==> config.mk <==
export PLATFORM = asap7
export DESIGN_NAME = fp_int_mac_seq
export DESIGN_NICKNAME = d
export VERILOG_FILES = /design/src/rtl/fp_int_mac_seq.sv
export SDC_FILE = /design/constraint.sdc
export NUM_CORES = 1
export LEC_CHECK = 0
export BUFFER_PORTS_ARGS = -buffer_cell BUFx4_ASAP7_75t_R
export CORE_MARGIN = 1.2
export CORE_UTILIZATION = 35
export CORNER = TC
export CTS_CLUSTER_SIZE = 8
export DETAILED_ROUTE_END_ITERATION = 6
export PLACE_DENSITY = 0.76
export SETUP_SLACK_MARGIN = 2.0
export SLEW_MARGIN = 10
export SYNTH_ARGS = -nofsm -noshare
export SYNTH_HDL_FRONTEND = slang
export SYNTH_SLANG_ARGS = --single-unit
==> constraint.sdc <==
# times in ps, capacitances in fF
create_clock -name clk -period 260 [get_ports clk]
set_input_delay 26 -clock clk [delete_from_list [all_inputs] [get_ports clk]]
set_output_delay 26 -clock clk [all_outputs]
set_load 3 [all_outputs]
==> src/rtl/fp_int_mac_seq.sv <==
// fp_int_mac_seq: walks one fp_int_mac unit through a dot product of
// FP16 activations and INT4 weights. Each completed MAC result is fed
// back as the accumulator (and aligned exponent) for the next element.
// The final accumulator is returned over a valid/ready result port, and
// a MAC that never signals done is abandoned after MAC_TIMEOUT+1 WAIT cycles.
module fp_int_mac_seq #(
    parameter int ACT_WIDTH   = 16,
    parameter int W_WIDTH     = 4,
    parameter int ACC_WIDTH   = 32,
    parameter int LEN_WIDTH   = 8,
    parameter int MAC_TIMEOUT = 16
) (
    input  logic                 clk,
    input  logic                 rst,
    input  logic                 cmd_valid,
    output logic                 cmd_ready,
    input  logic [LEN_WIDTH-1:0] cmd_len,
    input  logic [4:0]           cmd_exp_min,
    input  logic [ACC_WIDTH-1:0] cmd_acc_init,
    input  logic                 in_valid,
    output logic                 in_ready,
    input  logic [ACT_WIDTH-1:0] in_act,
    input  logic [W_WIDTH-1:0]   in_weight,
    output logic                 mac_start,
    output logic [ACT_WIDTH-1:0] mac_activation,
    output logic [W_WIDTH-1:0]   mac_weight,
    output logic [4:0]           mac_exp_min,
    output logic [ACC_WIDTH-1:0] mac_acc,
    input  logic [4:0]           mac_exp_out,
    input  logic [ACC_WIDTH-1:0] mac_out,
    input  logic                 mac_done,
    output logic                 res_valid,
    input  logic                 res_ready,
    output logic [ACC_WIDTH-1:0] res_acc,
    output logic [4:0]           res_exp,
    output logic [LEN_WIDTH-1:0] res_count,
    output logic                 res_err,
    output logic                 busy
);

    localparam int TMR_WIDTH = $clog2(MAC_TIMEOUT + 1);
    localparam logic [TMR_WIDTH-1:0] TMR_LIMIT = TMR_WIDTH'(MAC_TIMEOUT);

    localparam logic [2:0] IDLE   = 3'd0;
    localparam logic [2:0] FETCH  = 3'd1;
    localparam logic [2:0] ISSUE  = 3'd2;
    localparam logic [2:0] WAIT   = 3'd3;
    localparam logic [2:0] RESULT = 3'd4;

    logic [2:0]           state_q, state_d;
    logic [LEN_WIDTH-1:0] remaining_q, remaining_d;
    logic [LEN_WIDTH-1:0] count_q, count_d;
    logic [ACC_WIDTH-1:0] acc_q, acc_d;
    logic [4:0]           exp_q, exp_d;
    logic                 err_q, err_d;
    logic [ACT_WIDTH-1:0] act_q, act_d;
    logic [W_WIDTH-1:0]   weight_q, weight_d;
    logic [TMR_WIDTH-1:0] timer_q, timer_d;
    logic                 cmd_ready_q;

    // Next-state logic: command latch, operand fetch, MAC capture with
    // feedback, and the WAIT watchdog (done wins over timeout in the same cycle).
    always_comb begin
        state_d     = state_q;
        remaining_d = remaining_q;
        count_d     = count_q;
        acc_d       = acc_q;
        exp_d       = exp_q;
        err_d       = err_q;
        act_d       = act_q;
        weight_d    = weight_q;
        timer_d     = timer_q;
        case (state_q)
            IDLE: begin
                if (cmd_valid && cmd_ready_q) begin
                    remaining_d = cmd_len;
                    exp_d       = cmd_exp_min;
                    acc_d       = cmd_acc_init;
                    count_d     = '0;
                    err_d       = 1'b0;
                    state_d     = (cmd_len == '0) ? RESULT : FETCH;
                end
            end
            FETCH: begin
                if (in_valid) begin
                    act_d    = in_act;
                    weight_d = in_weight;
                    state_d  = ISSUE;
                end
            end
            ISSUE: begin
                timer_d = '0;
                state_d = WAIT;
            end
            WAIT: begin
                if (mac_done) begin
                    acc_d   = mac_out;
                    exp_d   = mac_exp_out;
                    count_d = count_q + 1'b1;
                    if (remaining_q != '0) begin
                        remaining_d = remaining_q - 1'b1;
                    end
                    state_d = (remaining_q <= LEN_WIDTH'(1)) ? RESULT : FETCH;
                end else if (timer_q == TMR_LIMIT) begin
                    err_d   = 1'b1;
                    state_d = RESULT;
                end else begin
                    timer_d = timer_q + 1'b1;
                end
            end
            RESULT: begin
                if (res_ready) begin
                    state_d = IDLE;
                end
            end
            default: state_d = IDLE;
        endcase
    end

    // State registers; reset clears everything so a late MAC done finds IDLE.
    always_ff @(posedge clk or posedge rst) begin
        if (rst) begin
            state_q     <= IDLE;
            remaining_q <= '0;
            count_q     <= '0;
            acc_q       <= '0;
            exp_q       <= '0;
            err_q       <= 1'b0;
            act_q       <= '0;
            weight_q    <= '0;
            timer_q     <= '0;
            cmd_ready_q <= 1'b0;
        end else begin
            state_q     <= state_d;
            remaining_q <= remaining_d;
            count_q     <= count_d;
            acc_q       <= acc_d;
            exp_q       <= exp_d;
            err_q       <= err_d;
            act_q       <= act_d;
            weight_q    <= weight_d;
            timer_q     <= timer_d;
            cmd_ready_q <= (state_d == IDLE);
        end
    end

    assign cmd_ready      = cmd_ready_q;
    assign in_ready       = (state_q == FETCH);
    assign mac_start      = (state_q == ISSUE);
    assign res_valid      = (state_q == RESULT);
    assign busy           = (state_q != IDLE);
    assign mac_activation = act_q;
    assign mac_weight     = weight_q;
    assign mac_acc        = acc_q;
    assign mac_exp_min    = exp_q;
    assign res_acc        = acc_q;
    assign res_exp        = exp_q;
    assign res_count      = count_q;
    assign res_err        = err_q;

endmodule
# Word-level counts from Yosys, hierarchy flattened
# Cells that the tools add are included.
# Widths: inputs -> output; s select.
[totals] reg_bits=83 inputBits=108 out_inout_bits=108
[op_classes] n_addsub=3 magnitude_cmp=1 n_eq_ne=11 muxes=28 n_reduce_logical=13
[ops] operator="$mux 32" n=2
[ops] operator="$pmux 32 s2" n=1
[ops] operator="$mux 8" n=5
[ops] operator="$pmux 8 s2" n=2
[ops] operator="$mux 3" n=7
[ops] operator="$mux 5" n=4
[ops] operator="$pmux 5 s2" n=2
[ops] operator="$pmux 3 s5" n=1
[ops] operator="$ne 2x2->1 const B" n=6
[ops] operator="$add 8x1->8 const B" n=1
[ops] operator="$le 8x1->1 const B" n=1
[ops] operator="$logic_not 8->1" n=1
[ops] operator="$reduce_and 4->1" n=2
[ops] operator="$reduce_bool 8->1" n=1
[ops] operator="$sub 8x1->8 const B" n=1
[ops] operator="$eq 3x2->1 const B" n=2
[ops] operator="$logic_not 3->1" n=2
[ops] operator="$reduce_and 3->1" n=2
[ops] operator="$add 5x1->5 const B" n=1
[ops] operator="$eq 5x5->1 const B" n=1
[ops] operator="$reduce_bool 2->1" n=2
[ops] operator="$eq 3x1->1 const B" n=1
[ops] operator="$eq 3x3->1 const B" n=1
[ops] operator="$mux 1" n=3
[ops] operator="other kinds (4)" n=4

# Longest topological paths before layout
# Gate-level depths: netlist (run 1).
[depth] word_depth=5 mapped_depth=7 mapped_depth_nobuf=5

# Worst setup path before layout (run 1)
# OpenSTA, ideal clock, no wires.
[synth_path] path_kind="register to register" from="register state_q[2]" to="register remaining_q[3]" setup_ps=20.8 arrival_time_ps=251.9 t_required_ps=239.2 setup_slack_ps=-12.7 path_stages_with_launch=6 n_path_buf=0 synth_period_minus_slack_ps=272.7 path_cell_list="DFFASRHQNx1 -> INVx2 -> OR4x2 -> AOI22x1 -> OA21x2 -> OA222x2"
[synth_between] elab_chain_len=3
[synth_lines] element="from (decl)" line_no="50" text="logic [2:0] state_q, state_d;"
[synth_lines] element="from (signal assigned)" line_no="134" text="state_q <= state_d;"
[synth_lines] element="$eq 3x2->1 or $logic_not 3->1 (tied branches)" line_no="73" text="case (state_q)"
[synth_lines] element="$ne 2x2->1 (no line) or $reduce_bool 2->1 (tied branches)"
[synth_lines] element="$reduce_and 4->1 (no line)"
[synth_lines] element="to (signal assigned)" line_no="135" text="remaining_q <= remaining_d;"
[synth_lines] element="to (decl)" line_no="51" text="logic [LEN_WIDTH-1:0] remaining_q, remaining_d;"
# Parallel ways exist; a longest one is shown, timed or not.
# A chain may end at the register's enable or synchronous reset.

# Final worst setup path (run 1)
[layout_path] from="register state_q[1]" to="register count_q[7] (netlist: res_count[7])"
[layout_between] elab_chain_len=3
[layout_lines] element="$eq 3x2->1 or $logic_not 3->1 (tied branches)" line_no="73"
[layout_lines] element="$ne 2x2->1 (no line) or $reduce_bool 2->1 (tied branches)"
[layout_lines] element="$reduce_and 3->1 (no line)"
[layout_lines] element="to (signal assigned)" line_no="136" text="count_q <= count_d;"
[layout_lines] element="to (decl)" line_no="52" text="logic [LEN_WIDTH-1:0] count_q, count_d;"
# Parallel ways exist; a longest one is shown, timed or not.

==> impl_metrics.tcl, run 1 <==
set metrics [dict create \
    status "complete, but fails checks" \
    violations "negative setup slack" \
    cts_htree_levels 3 \
    p_per_area_nw_per_um2 26150 \
    fmax_mhz 3540 \
    clock_latency_ps 63 \
    ir_drop_mv 5.921 \
    cts.sinks 83 \
    grt_pass1_vias 5552 \
    ant_nets 0 \
    vias 5876 \
    wl_m4_um 245 \
    path_delay_family "flip-flops" \
    ys_warn_count 1 \
    hold_viol 0 \
    port_buffers 215 \
    leakage_nw 86.73 \
    grt-ovfl-total 0 \
    arrival_ps 329 \
    drt-wirelength-per-cell_um 1.981 \
    r2r_setup_slack_ps -23 \
    drt_wl_total_um 1864 \
    report.final.setup_viol 56 \
    rsz0062_at_grt "true" \
    crit_fanout 5 \
    crit_path_frequent_cell "BUFx6f" \
    antennaDiodeCount 0 \
    finalCriticalPeriod_ps 282.5 \
    avgSynthCellArea_um2 0.1325 \
    ys_seq_elements 83 \
    setup.worst_path.start_class "flip-flop" \
    topRoutingLayerUsed "M5" \
    initial_core_util 0.3593 \
    setup_tns_ps -803.3 \
    cts_buffer_depth 2 \
    cp_cell_sequence "BUFx6f -> BUFx12f -> OR4x2 -> BUFx6f -> AO21x1 -> XNOR2x2 -> AND2x2" \
    placementRows 50 \
    maxSlewHeadroom 0.5663 \
    ys_seq_area_frac 0.4711 \
    wl_m3_um 791 \
    root_buffer "BUFx4" \
    fin_crit_sh 1.087 \
    worst-path-buf-inv 3 \
    endpoint_kind "flip-flop" \
    nFillCells 923 \
    post_drt_via_cell_ratio 6.244 \
    dp_slack_ps -11.51 \
    gp_congestion 0.5475 \
    syn_inst 504 \
    fin_skew_ps 3.394 \
    grt_max_degree 40 \
    syn-cell-area_um2 66.79 \
    dp_hpwl_um 1364 \
    area_growth_pct 52.54 \
    cts-buffers-inserted 9 \
    grt_pass1_wl_um 2827 \
    core_um2 185.9 \
    max_stage_delay_ps 71 \
    timing.final.ws_setup_ps -22.52 \
    dp_cells 874 \
    tightest_slew_ps 138.8 \
    drc 0 \
    cts_tree "done" \
    fin_cells 941 \
    drive_gt1_frac 0.5113 \
    cap_violations 0 \
    nNetsFinal 946 \
    clkTransAtPathRegs_ps 24 \
    critical_path_required_ps 307 \
    m2_length_um 708 \
    fp.dieH_um 16.21 \
    die_x_um 16.21 \
    drt_iter0_drc 150 \
    min_from "cmd_acc_init[2]" \
    r2r-start "state_q[1]" \
    worstSetupStartpoint "state_q[1]" \
    min_path_type "input pin to flip-flop" \
    first_pass_iters 4 \
    dieArea_um2 262.9 \
    track_usage 0.08394 \
    worst_hold_slack_ps 4.311 \
    critPathSlowestCell "DFFASRHQNx1" \
    path_class "flip-flop to flip-flop" \
    slew_viol_final 0 \
    yosysUniqueCellTypes 38 \
    io_pins 216 \
]
## cell type report
cell class,instances,area (um2),area share
Timing Repair Buffer,308,31.68,0.3110
Sequential cell,83,31.46,0.3088
Multi-Input combinational cell,264,26.54,0.2604
Inverter,89,3.951,0.03878
Tie cell,83,3.630,0.03563
Tap cell,100,2.916,0.02862
Clock buffer,13,1.618,0.01588
Clock inverter,1,0.08748,0.0008586
## worst reg2reg max path, stage delays in order, from the launching register on
cell	delay, ps
DFFASRHQNx1	71
BUFx6f	27
BUFx12f	18
OR4x2	52
BUFx6f	24
AO21x1	24
XNOR2x2	30
AND2x2	19
## through the flow
stage / utilization / cell area (um2) / power [W]
floorplan: - / 70.38 / 0.001796
global placement: 0.5060 / 94.07 / 0.002294
detailed placement: 0.5060 / 94.07 / 0.002307
CTS: 0.5384 / 100.1 / 0.002638
global route: 0.5481 / 101.9 / 0.002760
finish: 0.5481 / 101.9 / 0.002664
## Yosys cell counts (all sizes together)
master | number | area [um2]
AOI22 | 1 | 0.1458
AND2 | 34 | 3.033
AND5 | 2 | 0.2333
BUF | 67 | 5.205
TIEHI | 1 | 0.04374
AO221 | 2 | 0.2916
OA21 | 48 | 4.899
AND3 | 10 | 0.9185
NAND3 | 1 | 0.2916
AND4 | 5 | 0.5103
OR4 | 7 | 0.7290
NOR2 | 2 | 0.1750
OAI22 | 1 | 0.1458
AO22 | 1 | 0.1312
OR2 | 4 | 0.3499
AO21 | 71 | 6.240
OR5 | 2 | 0.2333
OA211 | 2 | 0.2333
OAI21 | 6 | 0.6998
AOI21 | 3 | 0.3499
OR3 | 29 | 2.552
OA222 | 1 | 0.1750
XNOR2 | 3 | 0.4957
AO32 | 22 | 2.566
NAND2 | 5 | 0.4374
XOR2 | 1 | 0.1604
DFFASRHQN | 83 | 31.46
AOI211 | 1 | 0.1750
INV | 89 | 3.907
## what timing repair did
item,4_1_cts,5_1_grt
setup endpoints to repair,56,61
gates resized for setup,40,8
endpoints found under the hold margin,48,10
hold buffers,23,10
cloned,5,2
setup buffers,8,6
pin swaps,12,5
## where the power goes
group / internal (W) / switching, W / leakage (nW) / total [W]
logic: 0.000944 / 0.000801 / 70.1 / 0.00174
registers: 0.000615 / 0.0000685 / 14.5 / 0.000684
clock network: 0.000115 / 0.000120 / 2.13 / 0.000236
total: 0.00167 / 0.000990 / 86.7 / 0.00266
## routing by layer
layer / global-route usage / up-vias
M5: 0.03885 / 0
M1: - / 2231
M2: 0.1923 / 3074
M3: 0.1492 / 463
M4: 0.03558 / 108
M7: 0 / -
M6: 0 / 0
## path summary, 6_finish.rpt
check,end,cells past startpoint
worst max-delay path,res_count[7],7
max in group asynchronous,res_count[2],4
worst max register to register,res_count[7],7
worst min-delay path,mac_acc[2],3
min in group asynchronous,mac_activation[5],3
worst min register to register,remaining_q[6],1
## registers in the layout, summed over array words and instances (netlist names)
register,flops
mac_acc,32
mac_exp_min,5
remaining_q,8
res_count,8
timer_q,5
res_err,1
mac_weight,4
state_q,3
mac_activation,16
cmd_ready,1
## placed cells by master, fill, tap and decap left out, types with 2 or more instances in the layout
| cell type | Yosys | layout |
|---|---|---|
| BUFx4 | 0 | 221 |
| INVx1 | 88 | 86 |
| DFFASRHQNx1 | 83 | 83 |
| TIEHIx1 | 1 | 83 |
| AO21x1 | 69 | 68 |
| OA21x2 | 48 | 48 |
| BUFx2 | 61 | 35 |
| AND2x2 | 33 | 33 |
| BUFx3 | 2 | 32 |
| OR3x1 | 28 | 27 |
| AO32x1 | 22 | 22 |
| BUFx6f | 4 | 22 |
| OR4x1 | 6 | 6 |
| OAI21x1 | 6 | 6 |
| NAND2x1 | 5 | 5 |
| AND4x1 | 5 | 5 |
| AND3x1 | 7 | 5 |
| AND3x2 | 3 | 4 |
| OR2x2 | 4 | 4 |
| BUFx8 | 0 | 4 |
| BUFx12f | 0 | 4 |
| AO21x2 | 2 | 3 |
| AOI21x1 | 3 | 3 |
| INVx2 | 1 | 2 |
| OR3x2 | 1 | 2 |
| NOR2x1 | 2 | 2 |
| OR5x1 | 2 | 2 |
| XNOR2x2 | 2 | 2 |
| OA211x2 | 2 | 2 |
| AO221x1 | 2 | 2 |
| BUFx4f | 0 | 2 |
## logic make-up (layout without fill, tap and decap cells)
logic type,count (synthesis),in the layout,share of synthesized area
flip-flops,83,83,0.4711
AND/OR/NAND/NOR,101,101,0.1417
XOR/XNOR,4,4,0.009823
other,1,83,0.0006549
AO/OA/AOI/OAI,159,159,0.2403
buffers and inverters,156,411,0.1364
Note: power is estimated with default switching activity, not from simulation.
==> run 2, diff against run 1 <==
Settings changed: PLACE_DENSITY 0.76 to 0.74.
Clock period 260 ps to 305 ps, I/O delays scaled along.
==> run 2 against run 1 <==
The flow now finishes without violations. Global-route usage is essentially flat. Core utilization decreased by 3.4 points. Sequential share of layout area grew 2.0 points. Die area is the same. First-iteration DRC count decreased by 10%. Worst setup slack gained 37 ps. Design area decreased by 6.2%. Critical path type is now flip-flop to primary output. Largest power group unchanged.
==> impl_metrics.tcl, run 2 (synthesis gave the netlist of run 1 again) <==
set metrics [dict create \
    arrival_ps 260 \
    drt-wirelength-per-cell_um 2.037 \
    setup_tns_ps 0 \
    port_buffers 215 \
    report.final.setup_viol 0 \
    cts-buffers-inserted 9 \
    grt_pass1_vias 5495 \
    gp_congestion 0.5551 \
    post_drt_via_cell_ratio 6.479 \
    drc 0 \
    critical_path_required_ps 275 \
    grt_pass1_wl_um 2799 \
    final_common_cell "BUFx4" \
    ant_nets 0 \
    fin_crit_sh 0.9519 \
    endpoint_kind "primary output" \
    dp_hpwl_um 1361 \
    r2r-start "state_q[1]" \
    fin_util 0.5140 \
    power.total_w 0.002129 \
    clkTransAtPathRegs_ps 26 \
    fmax_mhz 3444 \
    tightest_slew_ps 98.59 \
    cts_tree "done" \
    crit_fanout 8 \
    drt_wl_total_um 1815 \
    drive_gt1_frac 0.4741 \
    fin_skew_ps 3.841 \
    hold_viol 0 \
    root_buffer "BUFx4" \
    grt_max_degree 36 \
    cts_buffer_depth 2 \
    setup.worst_path.start_class "flip-flop" \
    antennaDiodeCount 0 \
    path_class "flip-flop to primary output" \
    leakage_nw 75.11 \
    rr_worst_depth 6 \
    wl_m4_um 198 \
    cts.sinks 83 \
    m2_length_um 661 \
    largest_reg_flops 32 \
    drt_iter0_drc 135 \
    area_growth_pct 43.05 \
    die_x_um 16.21 \
    maxSlewHeadroom 0.6919 \
    max_stage_delay_ps 63 \
    placementRows 50 \
    cap_violations 0 \
    track_usage 0.08350 \
    rsz0062_at_grt "false" \
    critPathSlowestCell "DFFASRHQNx1" \
    fp.dieH_um 16.21 \
    grt-ovfl-total 0 \
    io_pins 216 \
    status "finished, final reports clean" \
    initial_core_util 0.3593 \
    finalCriticalPeriod_ps 290.3 \
    p_per_area_nw_per_um2 22290 \
    ir_drop_mv 4.282 \
    clock_latency_ps 64 \
    worstSetupStartpoint "state_q[2]" \
    first_pass_iters 4 \
    min_path_type "input pin to async pin" \
    dieArea_um2 262.9 \
    cts_htree_levels 3 \
    vias 5773 \
    most-common-layout-cells "BUFx4 (224), INVx1 (87), DFFASRHQNx1 (83), TIEHIx1 (83), AO21x1 (69)" \
    nNetsFinal 894 \
    wl_m3_um 791 \
    slew_viol_final 0 \
    cp_cell_sequence "BUFx3 -> INVx2 -> OR3x2 -> INVx1 -> BUFx4" \
    core_um2 185.9 \
]
run 2: cell types whose count changed in the layout (fill, tap and decap cells not counted), moves of 2 or more:
cell	change
BUFx3	-19
BUFx6f	-17
BUFx2	-11
BUFx12f	-4
BUFx4	+3
BUFx8	-3
AND3x1	+2
BUFx10	+2
BUFx4f	-2
run 2: path summary, 6_finish.rpt:
path                                endpoint  slack [ps]
max reg2reg                     res_count[4]          15
min                        mac_activation[7]           4
max                                mac_start          15
min reg2reg                   remaining_q[6]          61
max in group asynchronous     remaining_q[7]         202
min in group clk                  mac_acc[6]           7
run 2: stage by stage:
| step | setup WS (ps) | hold slack [ps] | cell area [um2] | cells |
|---|---|---|---|---|
| floorplan | 32.30 | 38.40 | 70.38 | 586 |
| global placement | 10.39 | 60.93 | 91.50 | 848 |
| detailed placement | 7.832 | 60.36 | 91.50 | 848 |
| CTS | 3.402 | 2.999 | 95.47 | 891 |
| global route | 4.264 | 0.2838 | 95.54 | 891 |
| finish | 14.66 | 3.754 | 95.54 | 891 |
run 2: power breakdown:
group / leakage (nW) / total, W / internal (W) / switching, W
Clock: 2.48 / 0.000220 / 0.000111 / 0.000109
Combinational: 58.1 / 0.00132 / 0.000683 / 0.000634
Sequential: 14.5 / 0.000593 / 0.000524 / 0.0000683
Total: 75.1 / 0.00213 / 0.00132 / 0.000811
run 2: final cells by class:
cell class | instances | area, um2
tap | 100 | 2.916
clock inverter | 2 | 0.1604
tie | 83 | 3.630
clock buffer | 14 | 1.779
fill | 1023 | 90.35
multi-input combinational | 264 | 26.19
timing repair buffer | 256 | 25.49
sequential | 83 | 31.46
inverter | 89 | 3.922
run 2: repair_timing:
item,in CTS,in global routing
hold buffers,23,0
endpoints found under the hold margin,41,0
resized for setup,0,4
setup endpoints to repair,4,2
setup buffers,4,0
cloned,0,0
run 2: layer usage:
layer,vias to the layer above,track usage,part of all wire
M1,2129,-,-
M2,3061,0.1851,0.36
M3,446,0.1533,0.44
M4,137,0.02739,0.11
M5,0,0.04752,0.090
M6,0,0,0
M7,-,0,0
run 2: critical path, delay by kind of cell (launching register included):
family | cells | cell delay [ps]
DFF | 1 | 63
and+or+nand+nor | 1 | 49
buffers and inverters | 4 | 82
==> run 3, diff against run 2 <==
Settings changed: CAP_MARGIN set to 40, CORE_ASPECT_RATIO set to 0.75.
==> run 3 against run 2 <==
Sequential power hardly changed. Via count decreased by 0.45%. Clock-buffer cell count is 2 lower. Sequential share of layout area up 0.081 points. Clock power decreased by 10%. Register-to-register slack worse by 3 ps. Hold slack better by 1.4 ps. Cell count is 1.3% lower. Sequential cell count did not move. Die area up 0.26%. Core utilization grew 0.31 points. Critical endpoint is now res_count[7]. Largest cell class unchanged.
==> impl_metrics.tcl, run 3 (synthesis gave the netlist of run 1 again) <==
set metrics [dict create \
    status "finished, final reports clean" \
    cts_tree "done" \
    p_per_area_nw_per_um2 22320 \
    endpoint_kind "flip-flop" \
    use_m3 0.1385 \
    gp_congestion 0.5328 \
    cap_violations 0 \
    r2r_setup_slack_ps 12 \
    stdcell_area_um2 95.31 \
    core_um2 184.3 \
    drt-wirelength-per-cell_um 2.055 \
    drive_gt1_frac 0.4779 \
    fin_skew_ps 3.691 \
    ant_nets 0 \
    setup_tns_ps 0 \
    largest_reg_flops 32 \
    critical_path_required_ps 353 \
    die_x_um 18.35 \
    vias 5747 \
    arrival_ps 342 \
    use_m2 0.2038 \
    root_buffer "BUFx4" \
    port_buffers 215 \
    grt_max_degree 39 \
    hold_viol 0 \
    rsz0062_at_grt "false" \
    first_pass_iters 4 \
    report.final.setup_viol 0 \
    cts_buffer_depth 2 \
    antennaDiodeCount 0 \
    grt_pass1_wl_um 2777 \
    placementRows 43 \
    maxSlewHeadroom 0.5340 \
    dieArea_um2 263.6 \
    drc 0 \
    track_usage 0.08239 \
    fin_crit_sh 0.9618 \
    tightest_slew_ps 149.1 \
    slew_viol_final 0 \
    fmax_mhz 3409 \
    io_pins 216 \
    fp.dieH_um 14.36 \
    use_m4 0.03130 \
    area_growth_pct 42.70 \
    grt-ovfl-total 0 \
    crit_fanout 10 \
    worst_hold_slack_ps 5.105 \
    path_class "flip-flop to flip-flop" \
    cts.sinks 83 \
    post_drt_via_cell_ratio 6.538 \
    final_common_cell "BUFx4" \
    drt_wl_total_um 1806 \
    grt_pass1_vias 5209 \
    fin_util 0.5171 \
    initial_core_util 0.3624 \
    dp_hpwl_um 1373 \
    most-common-layout-cells "BUFx4 (224), INVx1 (87), DFFASRHQNx1 (83), TIEHIx1 (83), AO21x1 (68)" \
    cts_htree_levels 3 \
    finalCriticalPeriod_ps 293.3 \
    drt_iter0_drc 169 \
    cts-buffers-inserted 9 \
    clock_latency_ps 65 \
    setup.worst_path.start_class "flip-flop" \
    grt.busiest_layer "M2" \
    clkTransAtPathRegs_ps 25 \
    nNetsFinal 897 \
    min_path_type "input pin to flip-flop" \
    dpl_cell_area_um2 91.50 \
    ir_drop_mv 11.30 \
    leakage_nw 75.54 \
]
run 3: worst paths after layout:
check	end	depth (start not counted)	startpoint
max in group asynchronous	res_count[4]	4	rst
worst min-delay path	mac_exp_min[4]	3	cmd_exp_min[4]
worst min register to register	remaining_q[6]	1	remaining_q[6]
worst max-delay path	res_count[7]	7	state_q[2]
min in group asynchronous	mac_activation[14]	3	rst
worst max register to register	res_count[7]	7	state_q[2]
run 3: where the power goes:
group	switching (W)	internal [W]	leakage, nW
registers	0.0000686	0.000524	14.5
clock network	0.000110	0.0000881	2.04
logic	0.000641	0.000694	59.0
total	0.000820	0.00131	75.5
run 3: layout make-up:
type | count | area (um2)
sequential | 83 | 31.46
tie | 83 | 3.630
fill | 1015 | 89.01
clock inverter | 3 | 0.2479
timing repair buffer | 259 | 25.92
inverter | 89 | 3.922
multi-input combinational | 264 | 26.21
clock buffer | 12 | 1.400
tap | 86 | 2.508
run 3: critical path, stage by stage (launching register included):
cell and delay [ps]:
DFFASRHQNx1 76, BUFx3 30, NAND3x2 11, OR3x2 48, BUFx3 33, AO21x1 28, XNOR2x2 29, AND2x2 19
run 3: metal layers:
metal	vias up	wire length, um
M7	-	0
M6	0	0
M5	2	117
M4	112	201
M3	417	757
M2	3081	728
M1	2135	-
run 3: per-stage QoR:
step / instances / setup WS [ps] / power (W)
detailed placement: 838 / 23.52 / 0.001923
global route: 879 / 2.155 / 0.002207
floorplan: 586 / 32.30 / 0.001531
CTS: 877 / 3.303 / 0.002127
finish: 879 / 11.66 / 0.002127
global placement: 838 / 26.84 / 0.001914
run 3: timing repair:
item / 4_1_cts / 5_1_grt
hold buffers: 23 / 0
setup buffers: 1 / 2
resized for setup: 3 / 4
endpoints found under the hold margin: 31 / 0
setup endpoints to repair: 2 / 4
pin swaps: 0 / 1
